### src/rtl/led_seq_pkg.sv
// Shared types and constants for the LED chaser controller.
package led_seq_pkg;

    typedef enum logic [1:0] {
        MODE_SHIFT_L = 2'd0,
        MODE_SHIFT_R = 2'd1,
        MODE_BOUNCE  = 2'd2,
        MODE_BLINK   = 2'd3
    } mode_e;

    typedef enum logic {
        DIR_LEFT  = 1'b0,
        DIR_RIGHT = 1'b1
    } dir_e;

    localparam logic [7:0] SEED_L     = 8'h01;
    localparam logic [7:0] SEED_R     = 8'h80;
    localparam logic [7:0] SEED_BLINK = 8'h00;
    localparam int         NUM_SPEEDS = 4;

    function automatic logic [7:0] mode_seed(input mode_e m);
        logic [7:0] s;
        s = SEED_L;
        unique case (m)
            MODE_SHIFT_L: s = SEED_L;
            MODE_SHIFT_R: s = SEED_R;
            MODE_BOUNCE:  s = SEED_L;
            MODE_BLINK:   s = SEED_BLINK;
        endcase
        return s;
    endfunction

endpackage

### src/rtl/led_seq_ctrl_btn_debounce.sv
// Button conditioner: 2-flop synchroniser, stability counter,
// and a single-cycle pulse on each accepted press.
module btn_debounce #(
    parameter int DEBOUNCE_CYCLES = 320000
) (
    input  logic clk,
    input  logic reset,
    input  logic btn,
    output logic press
);

    localparam int CW = $clog2(DEBOUNCE_CYCLES + 1);
    localparam logic [CW-1:0] LAST = CW'(DEBOUNCE_CYCLES - 1);

    logic          sync1;
    logic          sync2;
    logic          level;
    logic [CW-1:0] cnt;

    always_ff @(posedge clk or posedge reset) begin
        if (reset) begin
            sync1 <= 1'b0;
            sync2 <= 1'b0;
            level <= 1'b0;
            cnt   <= '0;
            press <= 1'b0;
        end else begin
            sync1 <= btn;
            sync2 <= sync1;
            press <= 1'b0;
            // Any agreeing sample restarts the stability window
            if (sync2 != level) begin
                if (cnt == LAST) begin
                    level <= sync2;
                    cnt   <= '0;
                    press <= sync2;
                end else begin
                    cnt <= cnt + CW'(1);
                end
            end else begin
                cnt <= '0;
            end
        end
    end

endmodule

### src/rtl/led_seq_ctrl.sv
// LED chaser: step timebase, pattern sequencer and
// front-panel mode/speed/pause control.
module led_seq_ctrl
    import led_seq_pkg::*;
#(
    parameter int BASE_PERIOD     = 32000000,
    parameter int DEBOUNCE_CYCLES = 320000,
    parameter int CNT_W           = 25
) (
    input  logic       clk,
    input  logic       reset,
    input  logic       btn_mode,
    input  logic       btn_speed,
    input  logic       btn_pause,
    output logic [7:0] leds,
    output logic       tick_out,
    output logic [1:0] mode,
    output logic [1:0] speed,
    output logic       running
);

    localparam logic [CNT_W-1:0] BASE_P = CNT_W'(BASE_PERIOD);
    localparam logic [1:0] SPD_MAX = 2'(NUM_SPEEDS - 1);

    logic mode_p;
    logic speed_p;
    logic pause_p;

    btn_debounce #(.DEBOUNCE_CYCLES(DEBOUNCE_CYCLES)) u_db_mode (
        .clk   (clk),
        .reset (reset),
        .btn   (btn_mode),
        .press (mode_p)
    );

    btn_debounce #(.DEBOUNCE_CYCLES(DEBOUNCE_CYCLES)) u_db_speed (
        .clk   (clk),
        .reset (reset),
        .btn   (btn_speed),
        .press (speed_p)
    );

    btn_debounce #(.DEBOUNCE_CYCLES(DEBOUNCE_CYCLES)) u_db_pause (
        .clk   (clk),
        .reset (reset),
        .btn   (btn_pause),
        .press (pause_p)
    );

    mode_e            mode_q, mode_d;
    dir_e             dir_q, dir_d, step_dir;
    logic [1:0]       speed_q, speed_d;
    logic             run_q, run_d;
    logic             tick_q, tick_d;
    logic [CNT_W-1:0] cnt_q, cnt_d, period;
    logic [7:0]       leds_q, leds_d, step_leds;
    logic             term;

    always_ff @(posedge clk or posedge reset) begin
        if (reset) begin
            mode_q  <= MODE_SHIFT_L;
            dir_q   <= DIR_LEFT;
            speed_q <= 2'd0;
            run_q   <= 1'b1;
            tick_q  <= 1'b0;
            cnt_q   <= '0;
            leds_q  <= SEED_L;
        end else begin
            mode_q  <= mode_d;
            dir_q   <= dir_d;
            speed_q <= speed_d;
            run_q   <= run_d;
            tick_q  <= tick_d;
            cnt_q   <= cnt_d;
            leds_q  <= leds_d;
        end
    end

    always_comb begin
        period    = BASE_P >> speed_q;
        term      = run_q && (cnt_q == period - CNT_W'(1));
        step_leds = leds_q;
        step_dir  = dir_q;
        mode_d    = mode_q;
        dir_d     = dir_q;
        speed_d   = speed_q;
        run_d     = run_q ^ pause_p;
        tick_d    = 1'b0;
        cnt_d     = cnt_q;
        leds_d    = leds_q;

        unique case (mode_q)
            MODE_SHIFT_L: step_leds = {leds_q[6:0], leds_q[7]};
            MODE_SHIFT_R: step_leds = {leds_q[0], leds_q[7:1]};
            MODE_BOUNCE: begin
                if (dir_q == DIR_LEFT) begin
                    step_leds = leds_q << 1;
                    if (step_leds == SEED_R) step_dir = DIR_RIGHT;
                end else begin
                    step_leds = leds_q >> 1;
                    if (step_leds == SEED_L) step_dir = DIR_LEFT;
                end
            end
            MODE_BLINK: step_leds = ~leds_q;
        endcase

        // Button presses pre-empt a coincident terminal count
        if (mode_p || speed_p) begin
            cnt_d = '0;
            if (mode_p) begin
                mode_d = mode_e'(mode_q + 2'd1);
                leds_d = mode_seed(mode_d);
                dir_d  = DIR_LEFT;
            end
            if (speed_p) begin
                speed_d = (speed_q == SPD_MAX) ? 2'd0 : speed_q + 2'd1;
            end
        end else if (term) begin
            cnt_d  = '0;
            leds_d = step_leds;
            dir_d  = step_dir;
            tick_d = 1'b1;
        end else if (run_q) begin
            cnt_d = cnt_q + CNT_W'(1);
        end
    end

    assign leds     = leds_q;
    assign tick_out = tick_q;
    assign mode     = mode_q;
    assign speed    = speed_q;
    assign running  = run_q;

endmodule

### config.mk
export PLATFORM = ihp-sg13g2
export DESIGN_NAME = led_seq_ctrl
export DESIGN_NICKNAME = d
export VERILOG_FILES = /design/src/rtl/led_seq_pkg.sv /design/src/rtl/led_seq_ctrl_btn_debounce.sv /design/src/rtl/led_seq_ctrl.sv
export SDC_FILE = /design/constraint.sdc
export NUM_CORES = 1
export LEC_CHECK = 0
export ABC_AREA = 1
export BUFFER_PORTS_ARGS = -buffer_cell sg13g2_buf_2
export CAP_MARGIN = 25
export CORE_ASPECT_RATIO = 0.75
export CORE_MARGIN = 20
export CORE_UTILIZATION = 55
export CTS_CLUSTER_SIZE = 4
export DETAILED_ROUTE_END_ITERATION = 8
export PLACE_DENSITY = 0.82
export RECOVER_POWER = 50
export SLEW_MARGIN = 20
export SYNTH_ARGS = -nofsm -noshare
export SYNTH_HDL_FRONTEND = slang
export SYNTH_HIERARCHICAL = 1
export SYNTH_SLANG_ARGS = --single-unit
### constraint.sdc
create_clock -name clk -period 2 [get_ports clk]
set_clock_uncertainty 0.15 [all_clocks]
set_input_delay 0.1 -clock clk [delete_from_list [all_inputs] [get_ports clk]]
set_output_delay 0.1 -clock clk [all_outputs]
set_load 0.01 [all_outputs]
==> results of run 1 <==
## worst max path at each step
| stage | start | end | slack, ns | cells after the start |
|---|---|---|---|---|
| global placement | u_db_pause/cnt[0] | u_db_pause/cnt[18] | 0.29 | 9 |
| finish | u_db_mode/cnt[0] | u_db_mode/cnt[18] | 0.13 | 9 |
| detailed placement | u_db_speed/cnt[0] | u_db_speed/cnt[15] | 0.13 | 9 |
| floorplan | cnt_q[0] | cnt_q[18] | 0.40 | 11 |
| global route | u_db_speed/cnt[0] | u_db_speed/cnt[18] | 0.003 | 10 |
| CTS | u_db_pause/cnt[0] | u_db_pause/cnt[18] | 0.11 | 9 |
## power by group through the flow
stage               Sequential (W)  Combinational (W)  Clock [W]
CTS                        0.00296          0.0000671    0.00180
finish                     0.00296          0.0000654    0.00178
detailed placement         0.00299          0.0000621          0
global placement           0.00299          0.0000594          0
floorplan                  0.00299          0.0000407          0
global route               0.00296          0.0000741    0.00188
## stage by stage
step / setup WS (ns) / utilization / cell area [sq um]
detailed placement: 0.134 / 0.588 / 9720
floorplan: 0.396 / - / 9420
global route: 0.00279 / 0.644 / 10600
global placement: 0.286 / 0.588 / 9720
finish: 0.125 / 0.644 / 10600
CTS: 0.110 / 0.639 / 10600
## worst max-delay path, delay by kind of cell (launching register included)
kind / cells / cell delay [ns]
flip-flops: 1 / 0.20
AND/OR/NAND/NOR: 9 / 1.41
## routing by layer
layer,up-vias,share of wire,wire (um),global-route usage
Metal2,1947,0.53,7570,0.169
Metal3,155,0.42,5970,0.103
Metal4,2,0.050,718,0.000459
Metal1,2231,-,-,-
Metal5,-,0.0019,27,0
## cell usage in the layout (no fill, tap or decap), types with 5 or more instances in the layout
master    netlist  routed
nor3_2         11      11
nand3_1        26      26
a21oi_1        12      12
buf_2           0       7
o21ai_1        39      39
inv_1         103     106
buf_1           4      50
a221oi_1        9       9
nor2_1         92      92
nor4_1          5       5
nand4_1        20      20
xor2_1          7       7
buf_16          0      16
nor3_1         66      66
nand2_1        75      75
nor2b_1        11      11
dfrbpq_1      109     109
## what timing repair did
action / CTS / global route
endpoints found under the hold margin: 7 / 0
hold buffers: 4 / 0
setup buffers: 0 / 16
setup endpoints to repair: 0 / 7
## registers in the layout, indices dropped and copies added, names as in the netlist, 2 cells and up
register / flops
cnt_q: 25
u_db_mode/cnt: 19
u_db_pause/cnt: 19
u_db_speed/cnt: 19
leds: 8
mode: 2
speed: 2
## layout make-up
class | instances | area share
clock buffers | 17 | 0.0704
clock inverters | 3 | 0.00153
inverters | 103 | 0.0527
multi-input cells | 391 | 0.328
flip-flops and latches | 109 | 0.502
repair buffers | 61 | 0.0462
## logic make-up after synthesis
| group | after synthesis |
|---|---|
| buffers and inverters | 107 |
| flip-flops | 109 |
| AND/OR/NAND/NOR | 321 |
| AO/OA/AOI/OAI | 63 |
| XOR/XNOR | 7 |
==> impl_metrics.yaml, run 1 <==
status:
  outcome: "finished with violations"
  violations: "max-fanout violations"
worst_hold_path:
  hold_end: "u_db_mode/sync2"
  hp-start: "u_db_mode/sync1"
  hold_class: "flop to flop"
  min_path_cells: 0
cts:
  clk_path_buf_depth: 2
  htree_levels: 4
  clock-root-buffer: "buf_8"
  cts.repair.resized: 0
  cts_tree: "done"
  cts_buffers: 17
  clock_latency_ns: 0.30
  cts_sinks: 109
  cts.clk_slew.worst_paths_ns: 0.03
sta:
  slew-limit-headroom: 0.825
  rsz0062_at_grt: "false"
  fin_tns_setup_ns: 0
  setup_violations: 0
  worst_pin_slew_ns: 0.439
  timing.hold.ws_ns: 0.0419
  drv_fanout: 1
  min_period_ns: 1.87
  fin_crit_sh: 0.937
  hold_viol_final: 0
  fmax_mhz: 533
  drv_slew: 0
yosys:
  netlist_instances: 607
  ys_seq_area_frac: 0.567
  synth-compound-area-share: 0.0664
  synthesis.nets: 612
  synth_xor_xnor_area_share: 0.0108
  synth_top_area_share: 0.567
  synthTopCellsByArea: "dfrbpq_1 (57%), nor2_1 (7.1%), nor3_1 (6.4%)"
  synth_common_cells: "dfrbpq_1 (109), inv_1 (103), nor2_1 (92)"
  ys_types: 23
  synth-simple-area-share: 0.293
  synth_comb_area_leader: "simple AND/OR/NAND/NOR gates"
  synth-seq-cells: 109
  yosysWarnings: 6
  mappedNetlistArea_sq_mm: 0.00942
  yosys.area.top_type: "dfrbpq_1"
  synth_most_common_cell: "dfrbpq_1"
  ys.flop_type: "dfrbpq_1"
  avgSynthCellArea_sq_um: 15.5
  synthMuxAreaShare: 0
final_layout:
  seq_area_sq_mm: 0.00534
  antenna_cells: 0
  multi_input_area_sq_mm: 0.00349
  final_cell_count_no_fill: 684
  fillers: 781
  fin_nets: 688
  drive_gt1_frac: 0.0614
  area_delta_synth_final_pct: 13.0
placed_design:
  portBuffers: 18
  dp_hpwl_mm: 10.6
  dp_cells: 644
  globalplace.congestion: 0.466
floorplanning:
  core_sq_mm: 0.0165
  initial_core_util: 0.570
  die_w_um: 191
  io_pins: 19
  die_h_um: 153
  num_rows: 29
  die_area_sq_mm: 0.0293
  tap_cells: 0
power_and_ir_drop:
  p_leak_nw: 433
  p_comb_frac: 0.014
  p_int_w: 0.00418
  finalPower_w: 0.00481
  swShare: 0.131
  power.switching_w: 0.000630
  p_per_area_mw_per_mm2: 451
  ir_drop_mv: 6.19
  clockPowerShare: 0.370
  seqPwrFrac: 0.617
grt:
  antenna_found_initial: 0
  grt_max_degree: 17
  grt_util_all_layers: 0.0662
  first_global_vias: 4105
  grt_pass1_wl_mm: 23.4
  grt.overflow.total: 0
critical_path:
  cpPeakStageDelay_ns: 0.24
  worst-setup-path-type: "flop to flop"
  r2r_cells: 9
  r2r_end: "u_db_mode/cnt[18]"
  cp_data_arrival_time_ns: 1.90
  crit_chain: "nand3_1, nor3_2, nand4_1, nor3_2, nand4_1, nor3_2, nand3_1, nand2_1, nor2b_2"
  crit_path_start_kind: "flop"
  cp_max_fo: 5
  required_ns: 2.03
  cpMaxStageDelayCell: "nand4_1"
  end_kind: "flop"
  path_common_cell: "nor3_2"
  r2r-start: "u_db_mode/cnt[0]"
  reg2reg_slack_ns: 0.13
detailed_routing:
  totalWireLength_mm: 14.3
  drtIter0Drc: 275
  drtPass1Iterations: 4
  routed-via-count: 4335
  route.detailed.drc: 0
  postRouteAntennaNets: 0
  wl_per_cell_um: 20.9
  via_per_inst: 6.34
job:
  maxCapViolCount: 0
No activity file was read; power rests on OpenSTA's default activity.
==> inputs of run 2 (changes only) <==
--- a/config.mk
+++ b/config.mk
@@ -15,8 +15,10 @@
 export DETAILED_ROUTE_END_ITERATION = 8
 export PLACE_DENSITY = 0.82
 export RECOVER_POWER = 50
+export REMOVE_ABC_BUFFERS = 1
 export SLEW_MARGIN = 20
 export SYNTH_ARGS = -nofsm -noshare
 export SYNTH_HDL_FRONTEND = slang
 export SYNTH_HIERARCHICAL = 1
 export SYNTH_SLANG_ARGS = --single-unit
+export TNS_END_PERCENT = 20
==> run 2 against run 1 <==
Compared with the run above: the flow still finishes with violations (max-fanout violations); combinational power up 3%; sequential share of layout area up 0.30 points; via count down 1.6%; register-to-register slack worse by 0.04 ns; critical path depth up 2; largest power group unchanged; fmax down 1.9%; non-clock buffer count down 9; die area unchanged; sequential power about the same.
==> impl_metrics.yaml, run 2 (synthesized netlist as in run 1, its figures left out) <==
final_layout:
  antenna_cells: 0
  final_common_cell: "dfrbpq_1"
  largest_reg_flops: 25
  regMostFlops: "cnt_q"
  final_cell_mix: "dfrbpq_1 (109), inv_1 (106), nor2_1 (92)"
  area_delta_synth_final_pct: 12.4
  seq_area_sq_mm: 0.00534
  multi_input_area_sq_mm: 0.00349
  fin_nets: 679
  final_cell_count_no_fill: 675
  drive_gt1_frac: 0.0593
  fillers: 800
worst_hold_path:
  hold_class: "flop to flop"
cts:
  clock-root-buffer: "buf_8"
  cts.repair.resized: 0
  cts_sinks: 109
  cts_buffers: 17
  clock_latency_ns: 0.30
  htree_levels: 4
  cts.clk_slew.worst_paths_ns: 0.03
  clk_path_buf_depth: 2
  cts_tree: "done"
detailed_routing:
  totalWireLength_mm: 14.4
  route.detailed.drc: 0
  wl_per_cell_um: 21.4
  drtIter0Drc: 262
  via_per_inst: 6.32
  routed-via-count: 4264
  postRouteAntennaNets: 0
  drtPass1Iterations: 5
status:
  outcome: "finished with violations"
  violations: "max-fanout violations"
critical_path:
  crit_path_start_kind: "flop"
  end_kind: "flop"
  cp_max_fo: 4
  cp_data_arrival_time_ns: 1.93
  required_ns: 2.02
  worst-setup-path-type: "flop to flop"
placed_design:
  place_ws_ns: 0.147
  portBuffers: 18
  dp_hpwl_mm: 10.7
  dp_cells: 646
  globalplace.congestion: 0.478
floorplanning:
  tap_cells: 0
  core_sq_mm: 0.0165
  die_area_sq_mm: 0.0293
  num_rows: 29
  die_w_um: 191
  initial_core_util: 0.570
  io_pins: 19
  die_h_um: 153
power_and_ir_drop:
  ir_drop_mv: 11.8
  p_per_area_mw_per_mm2: 456
  p_leak_nw: 433
  finalPower_w: 0.00482
sta:
  slew-limit-headroom: 0.823
  drv_slew: 0
  min_period_ns: 1.91
  fin_crit_sh: 0.956
  fmax_mhz: 523
  setup_violations: 0
  drv_fanout: 1
  hold_viol_final: 0
  worst_pin_slew_ns: 0.444
  rsz0062_at_grt: "true"
  setup_ws_ns: 0.0882
grt:
  grt_util_all_layers: 0.0688
  antenna_found_initial: 0
  grt_max_degree: 17
  first_global_vias: 4207
  grt_pass1_wl_mm: 24.2
  grt.overflow.total: 0
job:
  maxCapViolCount: 0
==> run 2: per-layer routing <==
| metal | wire [um] | GRT usage |
|---|---|---|
| Metal4 | 427 | 0.000153 |
| Metal5 | 34 | 0 |
| Metal2 | 7570 | 0.170 |
| Metal3 | 6410 | 0.112 |
==> run 2: power breakdown <==
group | internal, W | switching, W
Combinational | 0.0000188 | 0.0000484
Sequential | 0.00296 | 0.00000680
Clock | 0.00120 | 0.000590
Total | 0.00418 | 0.000645
==> run 2: what timing repair did <==
item	4_1_cts	5_1_grt
hold buffers	4	0
setup buffers	0	5
hold endpoints to repair	7	0
setup endpoints to repair	0	10
==> run 2: worst max-delay path: stages (launching register included) <==
cell,delay [ns]
dfrbpq_1,0.20
nand3_1,0.15
nor3_2,0.15
nand4_1,0.24
nor3_2,0.18
nand4_1,0.15
buf_2,0.12
buf_1,0.08
nor2_1,0.11
and2_1,0.13
nor2_1,0.04
nor3_1,0.07
==> run 2: final cells by class <==
cell class | instances | share of cell area
Sequential cell | 109 | 0.505
Multi-Input combinational cell | 391 | 0.330
Clock buffer | 17 | 0.0708
Inverter | 103 | 0.0530
Timing Repair Buffer | 52 | 0.0405
Clock inverter | 3 | 0.00154
==> run 2: worst paths after layout <==
kind                                       to  slack, ns  cells past startpoint              start
max                        u_db_pause/cnt[15]       0.09                     11  u_db_pause/cnt[0]
min                           u_db_mode/sync2       0.04                      0    u_db_mode/sync1
max reg2reg                u_db_pause/cnt[15]       0.09                     11  u_db_pause/cnt[0]
min reg2reg                   u_db_mode/sync2       0.04                      0    u_db_mode/sync1
max in group asynchronous           cnt_q[19]       0.79                      5              reset
min in group asynchronous    u_db_pause/press       0.31                      3              reset
==> run 2: per-stage QoR <==
stage	util	hold WS, ns	instance area, sq um	setup TNS (ns)
floorplan	-	-0.0178	9390	0
global placement	0.589	0.0346	9730	0
CTS	0.639	0.0423	10600	0
detailed placement	0.589	0.0342	9730	0
global route	0.641	0.0522	10600	-0.278
finish	0.641	0.0419	10600	0
